`config.mk`:
```
export PLATFORM = ihp-sg13g2
export DESIGN_NAME = if_stage_reg
export DESIGN_NICKNAME = d
export VERILOG_FILES = /design/src/rtl/if_stage_reg.sv
export SDC_FILE = /design/constraint.sdc
export NUM_CORES = 1
export LEC_CHECK = 0
export ABC_CLOCK_PERIOD_IN_PS = 1890
export BUFFER_PORTS_ARGS = -buffer_cell sg13g2_buf_2
export CAP_MARGIN = 20
export CELL_PAD_IN_SITES_DETAIL_PLACEMENT = 0
export CELL_PAD_IN_SITES_GLOBAL_PLACEMENT = 1
export CORE_AREA = 35 35 206 226
export CTS_BUF_LIST = sg13g2_buf_4 sg13g2_buf_8
export DETAILED_ROUTE_END_ITERATION = 10
export DIE_AREA = 0 0 241 261
export PLACE_DENSITY = 0.94
export SETUP_SLACK_MARGIN = 0.15
export SYNTH_ARGS = -nofsm -noshare
export SYNTH_HDL_FRONTEND = slang
export SYNTH_SLANG_ARGS = --single-unit
```
`constraint.sdc`:
```
create_clock -name clk -period 1.89 [get_ports clk]
set_clock_uncertainty 0.15 [all_clocks]
set_input_delay 0.189 -clock clk [delete_from_list [all_inputs] [get_ports clk]]
set_output_delay 0.189 -clock clk [all_outputs]
set_load 0.01 [all_outputs]
```
`src/rtl/if_stage_reg.sv`:
```
// rtl/if_stage_reg.sv - instruction-fetch PC register, PC increment and IF/ID pipeline register
//
// Purpose: holds the fetch PC, forms pc_plus_4 for the next-PC mux, and
// captures the fetched instruction into the IF/ID register. Supports stall
// and flush, a one-cycle boot state after reset, a sticky misaligned-PC flag,
// and saturating fetch/stall counters.
//
// Ports:
//   clk            rising-edge clock
//   rst            asynchronous active-low reset
//   next_pc        next PC from the next-PC mux
//   pc_write       1 = advance, 0 = stall
//   flush          1 = squash IF/ID and load next_pc
//   instr_in       instruction memory data at pc_out
//   pc_out         current PC (instruction memory address)
//   pc_plus_4      pc_out + PC_INC (combinational)
//   ifid_instr     registered instruction
//   ifid_pc_plus_4 registered pc_plus_4 of that instruction
//   ifid_valid     IF/ID holds a real instruction
//   misaligned     sticky: a next_pc with nonzero bits [1:0] was loaded
//   fetch_count    instructions captured into IF/ID (saturating)
//   stall_count    stalled RUN cycles (saturating)
module if_stage_reg #(
  parameter logic [31:0] RESET_PC  = 32'h0000_0000,
  parameter logic [31:0] PC_INC    = 32'd4,
  parameter int          CNT_WIDTH = 32
) (
  input  logic                 clk,
  input  logic                 rst,
  input  logic [31:0]          next_pc,
  input  logic                 pc_write,
  input  logic                 flush,
  input  logic [31:0]          instr_in,
  output logic [31:0]          pc_out,
  output logic [31:0]          pc_plus_4,
  output logic [31:0]          ifid_instr,
  output logic [31:0]          ifid_pc_plus_4,
  output logic                 ifid_valid,
  output logic                 misaligned,
  output logic [CNT_WIDTH-1:0] fetch_count,
  output logic [CNT_WIDTH-1:0] stall_count
);

  typedef enum logic {
    BOOT = 1'b0,
    RUN  = 1'b1
  } state_t;

  localparam logic [CNT_WIDTH-1:0] CNT_ONE = {{(CNT_WIDTH-1){1'b0}}, 1'b1};
  localparam logic [CNT_WIDTH-1:0] CNT_MAX = {CNT_WIDTH{1'b1}};

  state_t               state_q, state_d;
  logic [31:0]          pc_q, pc_d;
  logic [31:0]          instr_q, instr_d;
  logic [31:0]          ifid_pc4_q, ifid_pc4_d;
  logic                 valid_q, valid_d;
  logic                 mis_q, mis_d;
  logic [CNT_WIDTH-1:0] fetch_q, fetch_d;
  logic [CNT_WIDTH-1:0] stall_q, stall_d;

  logic [31:0]          pc_plus_4_w;
  logic [31:0]          next_pc_aligned;
  logic                 next_pc_mis;

  // Wraps modulo 2^32 by construction.
  assign pc_plus_4_w     = pc_q + PC_INC;
  assign next_pc_aligned = {next_pc[31:2], 2'b00};
  assign next_pc_mis     = (next_pc[1:0] != 2'b00);

  always_comb begin
    state_d    = state_q;
    pc_d       = pc_q;
    instr_d    = instr_q;
    ifid_pc4_d = ifid_pc4_q;
    valid_d    = valid_q;
    mis_d      = mis_q;
    fetch_d    = fetch_q;
    stall_d    = stall_q;

    case (state_q)
      // One idle edge after reset lets the next-PC mux settle before the first fetch.
      BOOT: begin
        state_d = RUN;
      end
      RUN: begin
        if (flush) begin
          pc_d       = next_pc_aligned;
          instr_d    = 32'h0000_0000;
          ifid_pc4_d = 32'h0000_0000;
          valid_d    = 1'b0;
          if (next_pc_mis) mis_d = 1'b1;
        end else if (!pc_write) begin
          if (stall_q != CNT_MAX) stall_d = stall_q + CNT_ONE;
        end else begin
          pc_d       = next_pc_aligned;
          instr_d    = instr_in;
          ifid_pc4_d = pc_plus_4_w;
          valid_d    = 1'b1;
          if (next_pc_mis) mis_d = 1'b1;
          if (fetch_q != CNT_MAX) fetch_d = fetch_q + CNT_ONE;
        end
      end
      default: begin
        state_d = BOOT;
      end
    endcase
  end

  always_ff @(posedge clk or negedge rst) begin
    if (!rst) begin
      state_q    <= BOOT;
      pc_q       <= RESET_PC;
      instr_q    <= 32'h0000_0000;
      ifid_pc4_q <= 32'h0000_0000;
      valid_q    <= 1'b0;
      mis_q      <= 1'b0;
      fetch_q    <= '0;
      stall_q    <= '0;
    end else begin
      state_q    <= state_d;
      pc_q       <= pc_d;
      instr_q    <= instr_d;
      ifid_pc4_q <= ifid_pc4_d;
      valid_q    <= valid_d;
      mis_q      <= mis_d;
      fetch_q    <= fetch_d;
      stall_q    <= stall_d;
    end
  end

  assign pc_out         = pc_q;
  assign pc_plus_4      = pc_plus_4_w;
  assign ifid_instr     = instr_q;
  assign ifid_pc_plus_4 = ifid_pc4_q;
  assign ifid_valid     = valid_q;
  assign misaligned     = mis_q;
  assign fetch_count    = fetch_q;
  assign stall_count    = stall_q;

endmodule

```
After elaboration in Yosys (flattened, before gate mapping)
Index checks and enable logic that the tools add are counted.
- add/subtract/negate cells: 3
- eq/ne operators: 2
- mux-type cells: 11
- bitwise logic cells: 2
- reduce and logical (&&, ||, !) cells: 5
- operators with widths (cell ; count):
    $mux 32 ; 6
    $add 32x1->32 const B ; 2
    $ne 32x32->1 const B ; 2
    $add 32x3->32 const B ; 1
    $reduce_and 4->1 ; 2
    $mux 1 ; 5
    $reduce_bool 2->1 ; 2
    $not 1->1 ; 2
    $reduce_and 2->1 ; 1
- flip-flop bits (word level): 163
- output and inout bits: 194

Logic depth before layout (Yosys ltp)
Gate-level depths: netlist of the first run.
- depth after elaboration: 4
- gate-level depth with buffers: 8
- mapped depth without buffers: 5

Least setup slack after synthesis of the first run
Ideal clock, no wire load.
- kind: flip-flop to flip-flop
- start: register pc_q[3], in the netlist pc_out[3]
- end: register ifid_pc4_q[31], in the netlist ifid_pc_plus_4[31]
- setup time: 0.117 ns
- arrival: 1.284 ns
- data required time: 1.623 ns
- slack: 0.339 ns
- cell stages (with the launch flop): 8
- buffers on the path: 2
- cell sequence: dfrbpq_1 buf_8 nand4_1 nor4_2 buf_8 and4_1 xor2_1 a21o_1
- longest elaborated chain between the ends: 3
- RTL lines (item ; RTL line ; RTL):
    start: declaration ; 53 ; logic [31:0] pc_q, pc_d;
    start signal: assignment ; 121 ; pc_q <= pc_d;
    $add 32x3->32 ; 66 ; assign pc_plus_4_w = pc_q + PC_INC;
    named net pc_plus_4[31] ; 35 ; output logic [31:0] pc_plus_4,
    $mux 32 ; 92 ; end else if (!pc_write) begin
    $mux 32 ; 86 ; if (flush) begin
    end signal: assignment ; 123 ; ifid_pc4_q <= ifid_pc4_d;
    end: declaration ; 55 ; logic [31:0] ifid_pc4_q, ifid_pc4_d;
The timed path passes the listed nets, and every way through them passes these cells. The select of a mux whose other input is x is not followed.
A chain may end at the register's enable or synchronous reset.

Worst setup path in the final report of the first run
- start: register pc_q[9], in the netlist pc_out[9]
- end: register ifid_pc4_q[22], in the netlist ifid_pc_plus_4[22]
- longest elaborated chain between the ends: 3
- RTL lines (item ; RTL line):
    $add 32x3->32 ; 66
    $mux 32 ; 92
    $mux 32 ; 86
No other way between the ends. The select of a mux whose other input is x is not followed.

==> results of run 1 <==
==> routing by layer <==
layer   vias up  track usage  share of wire
Metal2     3219        0.210           0.54
Metal5        -            0       0.000050
Metal3      190        0.121           0.41
Metal1     3386            -              -
Metal4        2      0.00547          0.048
==> report_power, final <==
group / switching (mW) / internal, mW / total, mW
registers: 0.179 / 4.90 / 5.08
clock network: 1.01 / 1.90 / 2.91
logic: 0.572 / 0.551 / 1.12
total: 1.76 / 7.35 / 9.11
==> final timing paths <==
kind,start,to,slack (ps)
worst max-delay path,pc_out[9]$_DFFE_PN0P_,ifid_pc_plus_4[22]$_DFFE_PN0P_,-20
worst min-delay path,rst,ifid_instr[17]$_DFFE_PN0P_,30
worst max register to register,pc_out[9]$_DFFE_PN0P_,ifid_pc_plus_4[22]$_DFFE_PN0P_,-20
worst min register to register,fetch_count[14]$_DFFE_PN0P_,fetch_count[14]$_DFFE_PN0P_,140
max in group asynchronous,rst,stall_count[15]$_DFFE_PN0P_,1000
min in group clk,flush,stall_count[0]$_DFFE_PN0P_,30
==> worst max-delay path, cell delays in order, from the launching register on <==
cell	delay (ps)
dfrbpq_2	180
nand4_1	120
buf_4	110
buf_1	70
nor4_2	210
buf_8	150
nand3_1	130
xnor2_1	150
buf_1	80
buf_2	70
buf_2	70
buf_1	60
buf_1	60
buf_1	70
a21o_1	110
==> final cells by class <==
| type | instances | area [sq um] | area share |
|---|---|---|---|
| Tie cell | 7 | 50.8 | 0.00270 |
| Multi-Input combinational cell | 408 | 4790 | 0.255 |
| Timing Repair Buffer | 474 | 4710 | 0.251 |
| Clock buffer | 49 | 1160 | 0.0615 |
| Clock inverter | 1 | 5.44 | 0.000290 |
| Sequential cell | 159 | 7810 | 0.416 |
| Inverter | 48 | 261 | 0.0139 |
==> registers in the layout (all words and copies together) (netlist names) <==
register,count
misaligned,1
ifid_pc_plus_4,30
pc_out,30
ifid_valid,1
state_q,1
stall_count,32
fetch_count,32
ifid_instr,32
==> kinds of logic (layout without fill, tap and decap cells) <==
logic type,Yosys count,count (layout),share of synthesized area
buffers and inverters,92,572,0.0498
muxes,34,34,0.0466
and+or+nand+nor,220,220,0.167
AOI/OAI and AO/OA,86,86,0.0720
other,2,7,0.00110
DFF,159,159,0.589
xor gates and xnor gates,68,68,0.0746
==> cell usage after synthesis, drive strengths merged <==
cell type / count / area, sq um
nor3: 11 / 107
nand2b: 5 / 45.4
and2: 49 / 445
or4: 4 / 58.1
mux2: 34 / 617
nand4: 33 / 359
o21ai: 6 / 54.4
xnor2: 48 / 697
nand3b: 1 / 12.7
nor4: 8 / 152
buf: 44 / 397
nor2b: 2 / 18.1
or3: 2 / 27.2
tiehi: 1 / 7.26
and4: 21 / 307
xor2: 20 / 290
inv: 48 / 261
a22oi: 32 / 347
nand3: 27 / 245
a21o: 32 / 406
dfrbpq: 159 / 7790
and3: 2 / 25.4
nand2: 24 / 174
tielo: 1 / 7.26
or2: 4 / 38.1
nor2: 27 / 196
a21oi: 16 / 145
==> stage by stage <==
stage	cell area (sq um)	hold WS, ps	cells	setup TNS (ps)
finish	18800	25.1	1146	-16.1
global route	18800	6.85	1146	-1400
CTS	18500	8.83	1121	0
detailed placement	15800	129	952	0
global placement	15800	122	952	0
floorplan	13300	134	666	0
==> repair_timing <==
| action | 4_1_cts | 5_1_grt |
|---|---|---|
| endpoints found under the hold margin | 63 | 0 |
| pin swaps | 16 | 18 |
| hold buffers | 64 | 0 |
| resized for setup | 21 | 20 |
| setup buffers | 55 | 25 |
| cloned | 0 | 0 |
| endpoints found under the setup margin | 21 | 43 |
==> results.toml, run 1 <==
[detailed_routing]
drt_iter0_markers = 365
routed_via_density = 5.93
wl_um = 39800
drt-metal2-wl_um = 21500
routed-wl-metal4_um = 1920
vias = 6797
drt_first_pass_iters = 4
routedWlPerCell_um = 34.7
antenna_left = 0
drcViolationCount = 0
wl_metal3_um = 16400

[sta]
max_freq_ghz = 0.525
worst_slack_ps = -16.1
worst_slew_pin_slew_ps = 341
setup_viol = 1
period_needed_ps = 1910
finalMaxSlewViolations = 0
drv_fanout = 1
slew_headroom = 0.864
finalCritPeriodShare = 1.01
hold_viol_final = 0
rsz0062_at_grt = "true"

[synth]
yosysWarnings = 1
synth_cell_types = 35
syn-cell-area_sq_um = 13200
avgSynthCellArea_sq_um = 20.0
seq_area_frac_synth = 0.589
netlist_instances = 661
yosys_register_bits = 159

[final_layout]
fillers = 1604
utilization = 0.594
areaGrowthSynthToFinish_pct = 42.0
drive_gt1_frac = 0.314
final_cell_mix = "buf_2, dfrbpq_1, buf_1, dlygate4sd3_1, buf_8"
antenna_cells = 0
layout.cells.most_common = "buf_2"
nets = 1215

[place]
pre_cts_slack_ps = 138
hpwl_um = 29100
gp_congestion = 0.592
io_buffers = 255

[die]
die_area_sq_um = 62900
initial_core_util = 0.418
n_tap_cell = 0
rows = 49
coreArea_sq_um = 31700
io_pins = 262
die_height_um = 261
die_w_um = 241

[outcome]
violations = "max-fanout violations, negative setup slack"
status = "finished with violations"

[critical_path]
worst_setup_path_end_kind = "register"
cp.arrival_ps = 1940
worstSetupStartpointType = "register"
r2r_cells = 14
crit_required_ps = 1930
critPathMaxFanout = 8
critPathKind = "reg -> reg"

[global_route]
grt_pass1_wl_um = 57000
grt_pass1_vias = 6851
grt_usage = 0.0816
overflow = 0
grt_max_degree = 17
antenna_found_initial = 0

[power_and_ir_drop]
p_per_area_nw_per_um2 = 485
p_total_mw = 9.11
p_leak_nw = 954
ir_drop_mv = 6.82

[clocking]
clk_pin_slew_ps = 30
clkSinkCount = 159
cts_tree = "built"
cts-root-buf = "buf_8"
clock_path_buffers = 3
clock_latency_ps = 300
htree_levels = 5
numCtsBuffers = 49

[flow_run]
cap_violations = 0

[worst_hold_path]
hp-class = "in -> async"
No activity file was read; power rests on OpenSTA's default activity.
==> inputs of run 2 (changes only) <==
--- a/config.mk
+++ b/config.mk
@@ -19,3 +19,4 @@
 export SYNTH_ARGS = -nofsm -noshare
 export SYNTH_HDL_FRONTEND = slang
 export SYNTH_SLANG_ARGS = --single-unit
+export TNS_END_PERCENT = 20
==> run 2 against run 1 <==
The run still ends with max-fanout violations, negative setup slack unresolved. Final cell count decreased by 4.3%. Final area decreased by 2.3%. Worst setup slack improved by 3.3 ps. Register-to-register slack about the same. Die area unchanged. Wire length decreased by 2.0%. Critical path depth increased by 1. Combinational power decreased by 4%. Clock-buffer cell count unchanged. Sequential power about the same. Largest cell class unchanged.
==> results.toml, run 2 (synthesis results as in run 1) <==
[detailed_routing]
wl_metal3_um = 16200
drcViolationCount = 0
drt-metal2-wl_um = 21000
routed-wl-metal4_um = 1810
wl_um = 39000
vias = 6529
drt_first_pass_iters = 5
drt_iter0_markers = 358
routedWlPerCell_um = 35.6
antenna_left = 0
routed_via_density = 5.95

[flow_run]
cap_violations = 0

[sta]
tns_ps = -12.9
max_freq_ghz = 0.526
worst_slew_pin_slew_ps = 341
drv_fanout = 1
period_needed_ps = 1900
finalCritPeriodShare = 1.01
slew_headroom = 0.864
finalMaxSlewViolations = 0
hold_viol_final = 0
rsz0062_at_grt = "true"
worst_slack_ps = -12.9
setup_viol = 1

[die]
coreArea_sq_um = 31700
die_w_um = 241
initial_core_util = 0.418
n_tap_cell = 0
io_pins = 262
rows = 49
die_height_um = 261
die_area_sq_um = 62900

[clocking]
numCtsBuffers = 49
cts_tree = "built"
clock_latency_ps = 300
htree_levels = 5
clkSinkCount = 159
clock_path_buffers = 3
clk_pin_slew_ps = 30
cts-root-buf = "buf_8"

[outcome]
status = "finished with violations"
violations = "max-fanout violations, negative setup slack"

[final_layout]
drive_gt1_frac = 0.318
final_cell_mix = "buf_2, dfrbpq_1, buf_1, dlygate4sd3_1, buf_8"
fillers = 1657
finalInstanceArea_sq_um = 18400
instances_no_fill = 1097
nets = 1166
layout.cells.most_common = "buf_2"
areaGrowthSynthToFinish_pct = 38.7
antenna_cells = 0

[critical_path]
ff2ff_setup_slack_ps = -10
cp.arrival_ps = 1940
worstSetupStartpointType = "register"
crit_required_ps = 1930
critPathMaxFanout = 5
r2r_end = "ifid_pc_plus_4[27]$_DFFE_PN0P_"
critPathKind = "reg -> reg"
regToRegStartpoint = "pc_out[9]$_DFFE_PN0P_"
worst_setup_path_end_kind = "register"
crit_start = "pc_out[9]$_DFFE_PN0P_"
r2r_cells = 15

[global_route]
antenna_found_initial = 0
overflow = 0
grt_pass1_wl_um = 55900
grt_usage = 0.0802
grt_pass1_vias = 6656
grt_max_degree = 17

[worst_hold_path]
hp-class = "in -> async"

[power_and_ir_drop]
ir_drop_mv = 8.75
p_leak_nw = 970
p_per_area_nw_per_um2 = 494

[place]
dp_cells = 952
io_buffers = 255
hpwl_um = 29100
dpl_cell_area_sq_um = 15800
gp_congestion = 0.592
pre_cts_slack_ps = 138
[run 2: worst max-delay path, stage by stage (launching register included)]
cell and delay, ps:
dfrbpq_2 180, nand4_1 120, buf_4 110, buf_8 70, nor4_2 90, buf_4 150
buf_1 80, nand4_1 140, xnor2_1 140, buf_1 110, buf_1 80, buf_1 60
buf_1 70, buf_1 70, buf_1 70, a21o_1 90
[run 2: layout make-up]
class	count	area, sq um	area share
Timing Repair Buffer	425	4290	0.234
Sequential cell	159	7810	0.426
Clock inverter	1	5.44	0.000297
Clock buffer	49	1160	0.0630
Multi-Input combinational cell	408	4780	0.260
Tie cell	7	50.8	0.00277
Inverter	48	261	0.0142
[run 2: per-layer routing]
layer   vias up  GRT usage  part of all wire
Metal2     3093      0.203              0.54
Metal1     3284          -                 -
Metal5        -          0                 0
Metal4        0    0.00696             0.046
Metal3      152      0.119              0.42
[run 2: repair_timing]
action	CTS	global route
setup buffers	20	11
pin swaps	8	19
endpoints found under the setup margin	21	37
hold buffers	64	0
endpoints found under the hold margin	63	0
gates resized for setup	14	16
[run 2: metrics by stage]
step | util | hold WS (ps) | total power, mW
floorplan | - | 134 | 5.46
global placement | 0.499 | 122 | 6.03
detailed placement | 0.499 | 129 | 6.05
CTS | 0.576 | 8.83 | 9.07
global route | 0.580 | 6.77 | 9.37
finish | 0.580 | 21.8 | 9.07
[run 2: how the worst max path moves through the flow]
stage | cells past startpoint | end
after CTS | 9 | pc_plus_4[26]
after global routing | 15 | ifid_pc_plus_4[27]$_DFFE_PN0P_
after detailed placement | 6 | pc_plus_4[26]
after floorplan | 7 | ifid_pc_plus_4[31]$_DFFE_PN0P_
after global placement | 6 | pc_plus_4[26]
final | 15 | ifid_pc_plus_4[27]$_DFFE_PN0P_
[run 2: power by group]
group	switching, mW	total, mW	internal (mW)
combinational	0.553	1.07	0.519
sequential	0.177	5.08	4.90
clock	1.02	2.92	1.90
total	1.75	9.07	7.32
==> inputs of run 3 (changes only) <==
--- a/config.mk
+++ b/config.mk
@@ -10,11 +10,11 @@
 export CAP_MARGIN = 20
 export CELL_PAD_IN_SITES_DETAIL_PLACEMENT = 0
 export CELL_PAD_IN_SITES_GLOBAL_PLACEMENT = 1
-export CORE_AREA = 35 35 206 226
+export CORE_AREA = 18 18 189 209
 export CTS_BUF_LIST = sg13g2_buf_4 sg13g2_buf_8
 export DETAILED_ROUTE_END_ITERATION = 10
-export DIE_AREA = 0 0 241 261
-export PLACE_DENSITY = 0.94
+export DIE_AREA = 0 0 207 227
+export PLACE_DENSITY_LB_ADDON = 0.1
 export SETUP_SLACK_MARGIN = 0.15
 export SYNTH_ARGS = -nofsm -noshare
 export SYNTH_HDL_FRONTEND = slang
==> run 3 against run 2 <==
Largest power group unchanged. Clock power hardly changed. First-iteration DRC count is 23% lower. Global-route usage is 1.2 points higher. Wire length is 15% lower. Critical path depth is 8 lower. Non-clock buffer count is 14 lower. Total power is 0.87% lower. The run ends with max-fanout violations unresolved. Flip-flop and latch count stayed put. Fmax is 5.8% higher. Clock-buffer cell count stayed put.
==> results.toml, run 3 (synthesis results as in run 1) <==
[outcome]
status = "finished with violations"
violations = "max-fanout violations"

[global_route]
grtUsagemetal4 = 0.00253
busiest_layer = "Metal2"
use_metal2 = 0.226
metal3_usage = 0.148
grt_max_degree = 17
grt_pass1_vias = 6709
grt_usage = 0.0920
grt_pass1_wl_um = 49000
antenna_found_initial = 0
overflow = 0

[critical_path]
critPathKind = "reg -> out"
r2r_cells = 5
critical-path-max-stage-delay_ps = 190
crit_start = "pc_out[5]$_DFFE_PN0P_"
worstSetupStartpointType = "register"
r2r_end = "fetch_count[26]$_DFFE_PN0P_"
cp_cell_sequence = "nand4_1 -> buf_4 -> nor4_2 -> buf_2 -> nand4_1 -> xnor2_1 -> buf_2"
ff2ff_setup_slack_ps = 270
crit_required_ps = 1550
critPathMaxFanout = 5
cp-endpoint = "pc_plus_4[27]"
cp.arrival_ps = 1460
regToRegStartpoint = "fetch_count[6]$_DFFE_PN0P_"
worst_setup_path_end_kind = "output pin"
worst_path_max_delay_cell = "dfrbpq_2"

[final_layout]
antenna_cells = 0
layout.cells.most_common = "buf_2"
areaGrowthSynthToFinish_pct = 38.5
nets = 1152
drive_gt1_frac = 0.340
final_cell_mix = "buf_2, dfrbpq_1, buf_1, dlygate4sd3_1, buf_8"

[worst_hold_path]
hp-class = "in -> reg"

[die]
coreArea_sq_um = 32200
die_area_sq_um = 47000
rows = 50
die_w_um = 207
initial_core_util = 0.411
io_pins = 262
n_tap_cell = 0
die_height_um = 227

[clocking]
cts_tree = "built"
htree_levels = 5
numCtsBuffers = 49
clkSinkCount = 159
clk_pin_slew_ps = 20
clock_path_buffers = 3
cts-root-buf = "buf_8"
clock_latency_ps = 300

[sta]
finalMaxSlewViolations = 0
max_freq_ghz = 0.556
tns_ps = 0
worst_slew_pin_slew_ps = 369
finalCritPeriodShare = 0.952
worst_slack_ps = 91.1
hold_viol_final = 0
rsz0062_at_grt = "true"
period_needed_ps = 1800
slew_headroom = 0.853
drv_fanout = 1
setup_viol = 0

[detailed_routing]
wl_um = 33000
routed_via_density = 5.84
antenna_left = 0
drt_iter0_markers = 275
drcViolationCount = 0
drt_first_pass_iters = 4
routedWlPerCell_um = 30.4
vias = 6328

[place]
gp_congestion = 0.545
io_buffers = 255
pre_cts_slack_ps = 182
hpwl_um = 25400

[power_and_ir_drop]
p_per_area_nw_per_um2 = 491
p_leak_nw = 1000
ir_drop_mv = 5.75

[flow_run]
cap_violations = 0
## run 3: cell types whose count changed in the layout (fill, tap and decap cells not counted), sizes merged
cell and change:
buf -15, dlygate4sd3 +1
## run 3: critical path: cells and delay by family, from the launching register on
kind,cells,cell delay [ps]
flip-flops,1,190
AND/OR/NAND/NOR,3,440
buffers and inverters,3,390
XOR/XNOR,1,140
## run 3: worst min path at each step
stage / slack, ps / to / depth (start not counted) / startpoint
after CTS: 1 / stall_count[0]$_DFFE_PN0P_ / 4 / flush
after floorplan: 130 / misaligned$_DFFE_PN0P_ / 2 / misaligned$_DFFE_PN0P_
final: 20 / stall_count[0]$_DFFE_PN0P_ / 4 / flush
after global routing: 10 / stall_count[0]$_DFFE_PN0P_ / 4 / flush
after global placement: 120 / misaligned$_DFFE_PN0P_ / 2 / misaligned$_DFFE_PN0P_
after detailed placement: 130 / ifid_pc_plus_4[2]$_DFFE_PN0P_ / 2 / ifid_pc_plus_4[2]$_DFFE_PN0P_
## run 3: stage by stage
step / area, sq um / instances / hold slack (ps) / power (mW) / utilization
floorplan: 13300 / 666 / 134 / 5.46 / -
global placement: 15800 / 948 / 120 / 6.00 / 0.491
detailed placement: 15800 / 949 / 126 / 6.02 / 0.491
CTS: 18200 / 1076 / 1.40 / 9.02 / 0.564
global route: 18300 / 1083 / 10.9 / 9.29 / 0.569
finish: 18300 / 1083 / 23.3 / 8.99 / 0.569
## run 3: report_power, final
group | internal, mW | switching [mW]
Clock | 1.90 | 0.998
Combinational | 0.518 | 0.499
Sequential | 4.90 | 0.178
## run 3: area by class of cell
cell class | count | area [sq um]
Clock buffer | 49 | 1160
Fill cell | 1738 | 13900
Sequential cell | 159 | 7830
Multi-Input combinational cell | 408 | 4790
Tie cell | 7 | 50.8
Inverter | 48 | 261
Clock inverter | 1 | 5.44
Timing Repair Buffer | 411 | 4230
## run 3: what timing repair did
action / in CTS / in global routing
gates cloned: 0 / 0
setup endpoints to repair: 21 / 31
setup buffers: 12 / 7
hold buffers: 65 / 0
hold endpoints to repair: 64 / 0
pin swaps: 8 / 27
resized for setup: 14 / 25
## run 3: routing by layer
| metal | up-vias | share of wire | routed length [um] |
|---|---|---|---|
| Metal5 | - | 0 | 0 |
| Metal4 | 0 | 0.027 | 901 |
| Metal1 | 3244 | - | - |
| Metal2 | 2989 | 0.52 | 17200 |
| Metal3 | 95 | 0.45 | 14800 |
